==> src/rtl/uart_tx_arbiter_pkg.sv <==
// Shared constants and types for the UART TX arbiter: FSM states, requester
// indices, byte counts and the round-robin pointer helper.
package uart_tx_arbiter_pkg;

  localparam int NUM_REQ  = 3;
  localparam int REQ_ALU  = 0;
  localparam int REQ_RF   = 1;
  localparam int REQ_STAT = 2;

  localparam logic [1:0] BYTES_NONE = 2'd0;
  localparam logic [1:0] BYTES_ONE  = 2'd1;
  localparam logic [1:0] BYTES_TWO  = 2'd2;

  localparam logic [1:0] PTR_RESET = 2'd0;

  typedef enum logic [1:0] {
    IDLE      = 2'd0,
    SEND      = 2'd1,
    WAIT_ACK  = 2'd2,
    WAIT_FREE = 2'd3
  } txarb_state_e;

  // Index of the requester that follows the one-hot winner, wrapping 2->0.
  function automatic logic [1:0] next_ptr(input logic [NUM_REQ-1:0] winner);
    if (winner[REQ_ALU])     return 2'd1;
    else if (winner[REQ_RF]) return 2'd2;
    else                     return 2'd0;
  endfunction

endpackage

==> src/rtl/uart_tx_arbiter_req_picker.sv <==
// Combinational one-hot winner selection over the three response sources.
// TXARB_ROUND_ROBIN_EN selects round-robin from ptr; otherwise ALU > RF > STAT.
module txarb_req_picker
  import uart_tx_arbiter_pkg::*;
(
  input  logic [NUM_REQ-1:0] req,
`ifdef TXARB_ROUND_ROBIN_EN
  input  logic [1:0]         ptr,
`endif
  output logic [NUM_REQ-1:0] winner
);

`ifdef TXARB_ROUND_ROBIN_EN
  logic [1:0] idx;
  logic       found;

  // Scan from ptr upward, wrapping, and keep the first requester hit.
  always_comb begin
    winner = '0;
    found  = 1'b0;
    idx    = ptr;
    for (int k = 0; k < NUM_REQ; k++) begin
      idx = 2'((32'(ptr) + k) % NUM_REQ);
      if (!found && req[idx]) begin
        winner[idx] = 1'b1;
        found       = 1'b1;
      end
    end
  end
`else
  always_comb begin
    winner = '0;
    if (req[REQ_ALU])       winner[REQ_ALU]  = 1'b1;
    else if (req[REQ_RF])   winner[REQ_RF]   = 1'b1;
    else if (req[REQ_STAT]) winner[REQ_STAT] = 1'b1;
  end
`endif

endmodule

==> src/rtl/uart_tx_arbiter.sv <==
// Shares the UART TX byte path between ALU, register-file and status responses.
// Optional build macro TXARB_ROUND_ROBIN_EN enables round-robin arbitration.
module uart_tx_arbiter
  import uart_tx_arbiter_pkg::*;
#(
  parameter int DATA_WIDTH   = 8,
  parameter int BUSY_TIMEOUT = 64
) (
  input  logic                    TxArb_CLK,
  input  logic                    TxArb_RST,
  input  logic [NUM_REQ-1:0]      TxArb_Req,
  input  logic [2*DATA_WIDTH-1:0] TxArb_ALU_Data,
  input  logic [DATA_WIDTH-1:0]   TxArb_RF_Data,
  input  logic [DATA_WIDTH-1:0]   TxArb_Stat_Data,
  input  logic                    TxArb_Busy,
  output logic [NUM_REQ-1:0]      TxArb_Grant,
  output logic [DATA_WIDTH-1:0]   TxArb_TX_Pdata,
  output logic                    TxArb_TX_Data_Valid,
  output logic                    TxArb_Done,
  output logic                    TxArb_Timeout
);

  localparam int              CNT_W    = $clog2(BUSY_TIMEOUT);
  localparam logic [CNT_W-1:0] CNT_LAST = CNT_W'(BUSY_TIMEOUT - 1);

  txarb_state_e              state_q, state_d;
  logic [2*DATA_WIDTH-1:0]   shift_q, shift_d;
  logic [1:0]                bytes_q, bytes_d;
  logic [CNT_W-1:0]          cnt_q, cnt_d;
  logic [NUM_REQ-1:0]        grant_q, grant_d;
  logic [DATA_WIDTH-1:0]     pdata_q, pdata_d;
  logic                      valid_q, valid_d;
  logic                      done_q, done_d;
  logic                      timeout_q, timeout_d;
  logic [NUM_REQ-1:0]        winner;

`ifdef TXARB_ROUND_ROBIN_EN
  logic [1:0]                ptr_q, ptr_d;
`endif

  txarb_req_picker u_picker (
    .req    (TxArb_Req),
`ifdef TXARB_ROUND_ROBIN_EN
    .ptr    (ptr_q),
`endif
    .winner (winner)
  );

  always_comb begin
    // NOTE: every variable gets its hold/idle value first so no path through
    // the case below can leave one unassigned and infer a latch.
    state_d   = state_q;
    shift_d   = shift_q;
    bytes_d   = bytes_q;
    cnt_d     = cnt_q;
    grant_d   = '0;
    pdata_d   = pdata_q;
    valid_d   = valid_q;
    done_d    = 1'b0;
    timeout_d = 1'b0;
`ifdef TXARB_ROUND_ROBIN_EN
    ptr_d     = ptr_q;
`endif

    case (state_q)
      IDLE: begin
        if (TxArb_Req != '0 && !TxArb_Busy) begin
          grant_d = winner;
          state_d = SEND;
`ifdef TXARB_ROUND_ROBIN_EN
          ptr_d   = next_ptr(winner);
`endif
          if (winner[REQ_ALU]) begin
            shift_d = TxArb_ALU_Data;
            bytes_d = BYTES_TWO;
          end else if (winner[REQ_RF]) begin
            shift_d = {{DATA_WIDTH{1'b0}}, TxArb_RF_Data};
            bytes_d = BYTES_ONE;
          end else begin
            shift_d = {{DATA_WIDTH{1'b0}}, TxArb_Stat_Data};
            bytes_d = BYTES_ONE;
          end
        end
      end

      SEND: begin
        pdata_d = shift_q[DATA_WIDTH-1:0];
        valid_d = 1'b1;
        cnt_d   = '0;
        state_d = WAIT_ACK;
      end

      WAIT_ACK: begin
        if (cnt_q != CNT_LAST) cnt_d = cnt_q + 1'b1;
        // Busy takes precedence over an expiring counter in the same cycle.
        if (TxArb_Busy) begin
          valid_d = 1'b0;
          state_d = WAIT_FREE;
        end else if (cnt_q == CNT_LAST) begin
          valid_d   = 1'b0;
          timeout_d = 1'b1;
          bytes_d   = BYTES_NONE;
          state_d   = IDLE;
        end
      end

      WAIT_FREE: begin
        if (!TxArb_Busy) begin
          if (bytes_q == BYTES_TWO) begin
            shift_d = shift_q >> DATA_WIDTH;
            bytes_d = BYTES_ONE;
            state_d = SEND;
          end else begin
            bytes_d = BYTES_NONE;
            done_d  = 1'b1;
            state_d = IDLE;
          end
        end
      end

      default: state_d = IDLE;
    endcase
  end

  // NOTE: sequential state uses non-blocking assignments so every register
  // samples the pre-edge values, independent of statement order.
  always_ff @(posedge TxArb_CLK) begin
    if (!TxArb_RST) begin
      state_q   <= IDLE;
      shift_q   <= '0;
      bytes_q   <= BYTES_NONE;
      cnt_q     <= '0;
      grant_q   <= '0;
      pdata_q   <= '0;
      valid_q   <= 1'b0;
      done_q    <= 1'b0;
      timeout_q <= 1'b0;
`ifdef TXARB_ROUND_ROBIN_EN
      ptr_q     <= PTR_RESET;
`endif
    end else begin
      state_q   <= state_d;
      shift_q   <= shift_d;
      bytes_q   <= bytes_d;
      cnt_q     <= cnt_d;
      grant_q   <= grant_d;
      pdata_q   <= pdata_d;
      valid_q   <= valid_d;
      done_q    <= done_d;
      timeout_q <= timeout_d;
`ifdef TXARB_ROUND_ROBIN_EN
      ptr_q     <= ptr_d;
`endif
    end
  end

  assign TxArb_Grant         = grant_q;
  assign TxArb_TX_Pdata      = pdata_q;
  assign TxArb_TX_Data_Valid = valid_q;
  assign TxArb_Done          = done_q;
  assign TxArb_Timeout       = timeout_q;

endmodule

==> config.mk <==
export PLATFORM = asap7
export DESIGN_NAME = uart_tx_arbiter
export DESIGN_NICKNAME = d
export VERILOG_FILES = /design/src/rtl/uart_tx_arbiter_pkg.sv /design/src/rtl/uart_tx_arbiter_req_picker.sv /design/src/rtl/uart_tx_arbiter.sv
export SDC_FILE = /design/constraint.sdc
export NUM_CORES = 1
export LEC_CHECK = 0
export BUFFER_PORTS_ARGS = -buffer_cell BUFx2_ASAP7_75t_R
export CAP_MARGIN = 5
export CORE_ASPECT_RATIO = 1.75
export CORE_UTILIZATION = 55
export CORNER = TC
export DETAILED_ROUTE_END_ITERATION = 8
export GPL_TIMING_DRIVEN = 0
export PLACE_DENSITY = 0.81
export RECOVER_POWER = 100
export SETUP_SLACK_MARGIN = 10.0
export SKIP_LAST_GASP = 1
export SLEW_MARGIN = 10
export SYNTH_ARGS = -nofsm -noshare
export SYNTH_HDL_FRONTEND = slang
export SYNTH_SLANG_ARGS = --single-unit
==> constraint.sdc <==
# times in ps, capacitances in fF
create_clock -name TxArb_CLK -period 290 [get_ports TxArb_CLK]
set_input_delay 14.5 -clock TxArb_CLK [delete_from_list [all_inputs] [get_ports TxArb_CLK]]
set_output_delay 14.5 -clock TxArb_CLK [all_outputs]
set_load 10 [all_outputs]
==> results of run 1 <==
cell type report:
class                      count  area, um2  share of cell area [%]
buffer                        22       2.39                    6.07
clock buffer                   8      0.627                    1.59
inverter                      34       1.55                    3.92
multi-input combinational    149       16.6                    42.2
sequential                    40       11.7                    29.6
tap                           74       2.16                    5.48
timing repair buffer          60       4.37                    11.1
synth_stat cells, drive strengths merged:
cell and count:
OA211 30, AO21 5, BUF 22, DFFHQN 40
OAI22 8, AO31 1, AND4 2, AO32 3
AO221 1, AND3 4, OA31 1, OR3 5
AND5 8, OAI21 18, NOR3 4, OR2 3
AOI211 1, AND2 5, NAND2 19, OA21 14
NOR2 6, AOI21 9, INV 34, OR4 2
worst paths after layout:
check                             endpoint  cells after the start
worst max-delay path            bytes_q[1]                      6
worst min register to register  TxArb_Done                      1
worst min-delay path            shift_q[4]                      4
worst max register to register  bytes_q[1]                      6
layout by cell type (no fill, tap or decap), types with 2 or more instances in the layout:
cell and instances:
BUFx2_ASAP7_75t_R 79, DFFHQNx1_ASAP7_75t_R 40, INVx1_ASAP7_75t_R 32, OA211x2_ASAP7_75t_R 30, NAND2x1_ASAP7_75t_R 19, OAI21x1_ASAP7_75t_R 18
OA21x2_ASAP7_75t_R 14, AOI21x1_ASAP7_75t_R 9, AND5x1_ASAP7_75t_R 8, OAI22x1_ASAP7_75t_R 8, NOR2x1_ASAP7_75t_R 6, BUFx6f_ASAP7_75t_R 6
AND2x2_ASAP7_75t_R 5, OR3x1_ASAP7_75t_R 5, AND3x1_ASAP7_75t_R 4, AO21x1_ASAP7_75t_R 4, AO32x1_ASAP7_75t_R 3, NOR3x1_ASAP7_75t_R 3
OR4x1_ASAP7_75t_R 2, OR2x2_ASAP7_75t_R 2, AND4x1_ASAP7_75t_R 2
worst max-delay path, stage by stage (launching register included):
cell                  delay (ps)
DFFHQNx1_ASAP7_75t_R          56
BUFx2_ASAP7_75t_R             35
INVx1_ASAP7_75t_R             34
AND2x2_ASAP7_75t_R            35
BUFx2_ASAP7_75t_R             37
OR3x1_ASAP7_75t_R             36
AO32x1_ASAP7_75t_R            32
state kept, by name, indices dropped and copies added, names as in the netlist:
register / count
TxArb_Done: 1
shift_q: 16
TxArb_TX_Data_Valid: 1
cnt_q: 6
TxArb_Timeout: 1
state_q: 2
TxArb_TX_Pdata: 8
TxArb_Grant: 3
bytes_q: 2
layer usage:
metal | global-route usage, % | up-vias | part of all wire (%)
M6 | 0 | 0 | 0
M5 | 3.55 | 0 | 4.5
M1 | - | 996 | -
M2 | 14.4 | 1225 | 32
M4 | 2.96 | 31 | 6.3
M7 | 0 | - | 0
M3 | 19.7 | 98 | 57
power by group:
part / switching (mW) / internal [mW] / leakage [nW] / total (mW)
Combinational: 0.0780 / 0.0615 / 24.2 / 0.140
Clock: 0.0512 / 0.0305 / 0.614 / 0.0817
Sequential: 0.00929 / 0.184 / 8.91 / 0.193
logic make-up (layout without fill, tap and decap cells):
kind of cell	after synthesis	count (layout)	share of synthesized area, %
compound gates	91	91	33.3
simple gates	58	58	18.1
buf+inv	56	124	12.7
flops	40	40	35.9
==> results.md, run 1 <==
Worst setup path:
- The worst setup path is captured at a flip-flop.
- The critical path is of the reg2reg type.
- The kind of start point of the critical path is a flip-flop.
- For the worst setup path, the data required time is 343 ps.
- The internal reg-to-reg setup slack is 21 ps.
- The launch point of the worst path is state_q[0].
- The arrival time reported for the critical path endpoint is 322 ps.
- The startpoint identified for the worst register-to-register timing path is state_q[0].
- In this run the worst path has a maximum fanout of 10.

Timing:
- The max-slew violation count is 0.
- The worst slew margin relative to its limit is 79.4%.
- The final critical-path share of the clock period is 92.8%.
- The worst hold margin is 9.41 ps.
- The worst setup slack after layout is 21.0 ps.
- The number of endpoints with negative hold slack in the final report is 0.
- Setup violations remaining at the end of the flow were counted as 0.
- The total negative slack is 0 ps.
- The setup clock skew after layout is 6.31 ps.
- At the pin with the least slew margin, the transition time is 65.9 ps.
- Setup repair after global routing left no endpoint under its margin.
- The worst path needs 269 ps of the cycle, external delays included.
- Derived from the worst setup path, the maximum achievable clock frequency is 3720 MHz.

Finish:
- For this run, the number of standard cells in the final layout without fillers is 387.
- For this run, the post-layout net count is 350.
- The antenna cell count is 0.
- The post-route standard cell area excluding fillers is 39.4 um2.
- Counting the fill cells in the layout gives 338.
- The post-route netlist has 47.3% of its cells at a drive strength greater than 1.
- Relative to the synthesized area, the layout overhead comes to 21.3%.
- For this run, the share of the core covered by cells in the final layout is 68.2%.

Clock tree:
- The number of levels in the clock H-tree is 2.
- The clock root buffer is BUFx2_ASAP7_75t_R.
- The clock passes through at most 2 buffers.
- The post-cts sizing count is 0.
- The hold buffer count at cts is 11.
- The clock insertion delay at the later pin of the skew report is 55 ps.
- The number of buffers added by the clock tree synthesis step is 5.
- Once the clock tree was built, the setup fixing pass inserted 0 buffers.
- The TritonCTS clock tree is built.
- The register clock-pin slew on the reported worst setup and hold paths is 38 ps.
- The clock net sink count is 40.

Logic synthesis:
- The portion of synthesized cell area occupied by the leading cell type is 35.9%.
- The cell count after synthesis came out at 245.
- A synthesized cell averages 0.133 um2.
- In this run the cell area of the synthesized design comes to 32.5 um2.
- The number of synthesis warnings is 1.
- The number of library cell types mapped by synthesis is 37.
- By area the synthesized netlist is led by DFFHQNx1_ASAP7_75t_R (36%), OA211x2_ASAP7_75t_R (11%), OAI21x1_ASAP7_75t_R (6.5%), NAND2x1_ASAP7_75t_R (5.1%), OA21x2_ASAP7_75t_R (4.4%).
- Synthesis inferred 40 register bits.
- The net count after synthesis is 283.
- The library cell occupying the most area in the post-synthesis netlist is DFFHQNx1_ASAP7_75t_R.
- The sequential area share after synthesis is 35.9%.

Global routing:
- Global routing finished with a remaining overflow of 0.
- The total routing resource utilization after global routing is 8.44%.
- Entering global routing, the biggest net connects 12 pins.
- The first-pass GRT wire length is 1020 um.
- The number of global-route vias before repair is 2399.

Floorplan:
- The initial utilization of the core area, before any placement, comes to 56.3%.
- The floorplan has 37 rows.
- The core region area is 57.7 um2.
- In this run the count of I/O pins placed on the die edge is 52.
- From left edge to right edge, the die measures 7.81 um.
- The die outline height is 12.2 um.
- The floorplan die area is 95.0 um2.

Place:
- The final weighted congestion of routability-driven global placement is 0.528.
- The placed instances occupy a cell area of 38.1 um2.
- The final HPWL from detailed placement is 495 um.
- During placement, the flow inserted port buffers numbering 48.
- The pre-CTS setup slack is 36.9 ps.
- The number of placed instances with taps included is 367.

Route:
- The routed via count divided by cell count is 6.07.
- The antenna violation net count after detailed routing is 0.
- The M4 routed wirelength is 38 um.
- Dividing the detail-routed wire length by the instance count gives 1.56 um.
- The M3 layer wire length in the routed design is 347 um.
- The count of unresolved DRC violations after routing is 0.
- The first detailed-routing pass took 4 iterations.
- The overall routed net length is 604 um.
- The routed layout has 2350 vias.
- The wire length on M2 is 191 um.
- The initial DRC count is 48.

Min path:
- In this run the most critical hold path is launched from TxArb_ALU_Data[4].
- The path class of the tightest hold or removal check is in2reg.

Flow run:
- The count of max-cap constraint violations is 0.

Power:
- The leakage component of the power is 33.7 nW.
- Across the VDD grid, the largest voltage drop is 0.00547 V.
- Summing internal, switching and leakage power gives 414 uW.
- Dividing total power by cell area gives a power density of 10500 nW/um2.

Run status:
- The run finished with clean final reports.
(Power assumes the default switching activity.)
==> inputs of run 2 (changes only) <==
--- a/config.mk
+++ b/config.mk
@@ -13,7 +13,6 @@
 export DETAILED_ROUTE_END_ITERATION = 8
 export GPL_TIMING_DRIVEN = 0
 export PLACE_DENSITY = 0.81
-export RECOVER_POWER = 100
 export SETUP_SLACK_MARGIN = 10.0
 export SKIP_LAST_GASP = 1
 export SLEW_MARGIN = 10
==> results.md, run 2 (synthesis results as in run 1) <==
Route:
- The antenna violation net count after detailed routing is 0 (unchanged).
- The overall routed net length was 602 um (-0.33%).
- The average routed wire per standard cell is 1.56 um (-0.33%).
- The M3 layer wire length in the routed design is 347 um (unchanged).
- The number of detailed-routing iterations run before antenna repair is 4 (unchanged).
- The count of unresolved DRC violations after routing is 0 (unchanged).
- The routed via count is 2342 (-0.34%).
- The initial DRC count is 37 (-23%).
- The wire length on M2 was 191 um (unchanged).
- The M4 routed wirelength is 38 um (unchanged).
- The routed via count divided by cell count is 6.05 (-0.34%).

Worst setup path:
- The worst setup path is of the reg2reg kind.
- STA classifies the critical path endpoint as a flip-flop.
- STA classifies the critical path startpoint as a flip-flop.
- The data required time at the worst endpoint is 331 ps (-12 ps).
- The maximum net fanout on the critical path came to 10 (unchanged).
- The worst reg2reg path depth was 6 (unchanged).
- The arrival time reported for the critical path endpoint is 302 ps (-20 ps).

Place:
- The final HPWL from detailed placement was 495 um (unchanged).
- The count of buffers inserted at the top-level ports is 48 (unchanged).
- The pre-CTS setup slack was 36.9 ps (unchanged).
- The number of placed instances with taps included is 367 (unchanged).
- The final weighted congestion of routability-driven global placement is 0.528 (unchanged).

Timing:
- The worst slew margin relative to its limit is 79.3% (-0.12 points).
- The max-slew violation count was 0 (unchanged).
- The setup clock skew after layout was 6.18 ps (-0.137 ps).
- The timing-limited maximum frequency came to 3840 MHz (+3.3%).
- The total negative slack came to 0 ps (unchanged).
- The final count of negative-setup-slack endpoints is 0 (unchanged).
- The worst hold margin is 9.33 ps (-0.0722 ps).
- The time the worst path needs with I/O delays and setup is 260 ps (-8.60 ps).
- The slew at the pin closest to its max-slew limit is 66.3 ps (+0.395 ps).
- Setup repair after global routing left no endpoint under its margin.
- The worst setup slack after layout is 29.6 ps (+8.60 ps).
- The final critical-path share of the clock period was 89.8% (-3.0 points).
- The number of endpoints with negative hold slack in the final report is 0 (unchanged).

Global routing:
- The number of global-route vias before repair is 2399 (unchanged).
- The first-pass GRT wire length is 1020 um (unchanged).
- The largest net degree at the start of global routing is 12 (unchanged).
- The global route total overflow is 0 (unchanged).
- The total routing resource utilization after global routing is 8.44% (unchanged).

Power:
- The part of the power in the clock network is 19.6% (about the same).
- The proportion of power drawn by flip-flops and latches was 46.3% (-0.3 points).
- The reported net switching power was 140 uW (+0.74%).
- The proportion of power drawn by combinational gates is 34.1% (+0.4 points).
- The worst IR drop on VDD is 0.00547 V (about the same).
- The power density over the cells is 10500 nW/um2 (about the same).
- The cell-internal power is 277 uW (+0.47%).
- The fraction of power spent switching nets is 33.5% (+0.060 points).
- The leakage component of the power is 34.3 nW (+1.5%).

Finish:
- The antenna cell count was 0 (unchanged).
- The fraction of layout cells with a size suffix above 1 is 47.9% (+0.64 points).
- The most common library cell in the layout ignoring fill and taps is BUFx2_ASAP7_75t_R.
- The register with the most flip-flops in the final layout is shift_q.
- The number of flip-flops under the largest register name is 16 (unchanged).
- The share of the core filled with cells is 68.7% (+0.43 points).
- In the layout the commonest cells are BUFx2_ASAP7_75t_R (77), DFFHQNx1_ASAP7_75t_R (40), INVx1_ASAP7_75t_R (31).
- The number of non-filler instances in the completed layout is 387 (unchanged).
- Relative to the synthesized area, the layout overhead comes to 22.0%.
- The net count reported at finish was 350 (unchanged).

Floorplan:
- The initial standard-cell utilization of the core is 56.3% (unchanged).
- The floorplan die area is 95.0 um2 (unchanged).
- The core region area is 57.7 um2 (unchanged).
- The number of rows in the core area is 37 (unchanged).
- The floorplan die width is 7.81 um (unchanged).
- The count of pins on the block boundary is 52 (unchanged).
- The die outline height is 12.2 um (unchanged).

Min path:
- The instance count along the most critical hold path is 4 (unchanged).
- The kind of path behind the tightest hold check is in2reg.

Flow run:
- The count of max-cap constraint violations was 0 (unchanged).

Clock tree:
- The clock insertion delay at the later pin of the skew report is 55 ps (about the same).
- The number of buffers added by the clock tree synthesis step came to 5 (unchanged).
- The TritonCTS clock tree is built.
- The hold buffer count at cts is 11 (unchanged).
- In this run the clock root is driven by a BUFx2_ASAP7_75t_R.
- The number of levels in the clock H-tree is 2 (unchanged).
- The register clock-pin slew on the reported worst setup and hold paths is 37 ps (about the same).
- The clock net sink count is 40 (unchanged).
- The worst-case clock buffer depth came to 2 (unchanged).
- The post-cts sizing count came to 0 (unchanged).
- The buffers inserted during post-CTS setup optimization is 0 (unchanged).

Run status:
- The flow ran to the end, and the final reports show no timing, DRC or antenna violations.
==> run 2: cell count changes in the layout (fill, tap and decap cells not counted) <==
cell | before | now
BUFx2_ASAP7_75t_R | 79 | 77
BUFx4f_ASAP7_75t_R | 1 | 2
BUFx6f_ASAP7_75t_R | 6 | 7
INVx1_ASAP7_75t_R | 32 | 31
INVx6_ASAP7_75t_R | 0 | 1
NOR2x1_ASAP7_75t_R | 6 | 5
NOR2x2_ASAP7_75t_R | 0 | 1
==> run 2: path summary, 6_finish.rpt <==
kind / slack (ps) / end / start
max: 30 / shift_q[4] / state_q[1]
min: 9 / shift_q[4] / TxArb_ALU_Data[4]
max reg2reg: 30 / shift_q[4] / state_q[1]
min reg2reg: 75 / shift_q[15] / shift_q[15]
==> run 2: layer usage <==
metal	global-route usage [%]	vias to the layer above	part of all wire, %
M7	0	-	0
M6	0	0	0
M5	3.55	0	4.2
M4	2.96	30	6.3
M3	19.7	94	58
M2	14.4	1222	32
M1	-	996	-
==> run 2: metrics by stage <==
stage	cell area (um2)	total power [mW]
after CTS	39.6	0.418
after global placement	38.1	0.339
after global routing	39.6	0.430
final	39.6	0.416
after floorplan	32.5	0.316
after detailed placement	38.1	0.340
==> run 2: area by class of cell <==
cell class | count | area, um2
plain buffers | 22 | 2.51
clock buffers | 8 | 0.627
fillers | 334 | 18.1
inverters | 34 | 1.62
multi-input cells | 149 | 16.7
flip-flops and latches | 40 | 11.7
well taps | 74 | 2.16
repair buffers | 60 | 4.37
==> run 2: power groups by stage <==
stage | sequential (mW) | clock, mW | combinational [mW]
after floorplan | 0.200 | 0 | 0.116
after CTS | 0.193 | 0.0826 | 0.142
after global placement | 0.200 | 0 | 0.138
final | 0.193 | 0.0815 | 0.142
after detailed placement | 0.201 | 0 | 0.139
after global routing | 0.194 | 0.0882 | 0.148
==> run 2: worst max-delay path, stage by stage (launching register included) <==
cell and delay [ps]:
DFFHQNx1_ASAP7_75t_R 67, BUFx12f_ASAP7_75t_R 25, BUFx6f_ASAP7_75t_R 23, AOI21x1_ASAP7_75t_R 29, BUFx6f_ASAP7_75t_R 34, NAND2x1_ASAP7_75t_R 29, OA211x2_ASAP7_75t_R 36
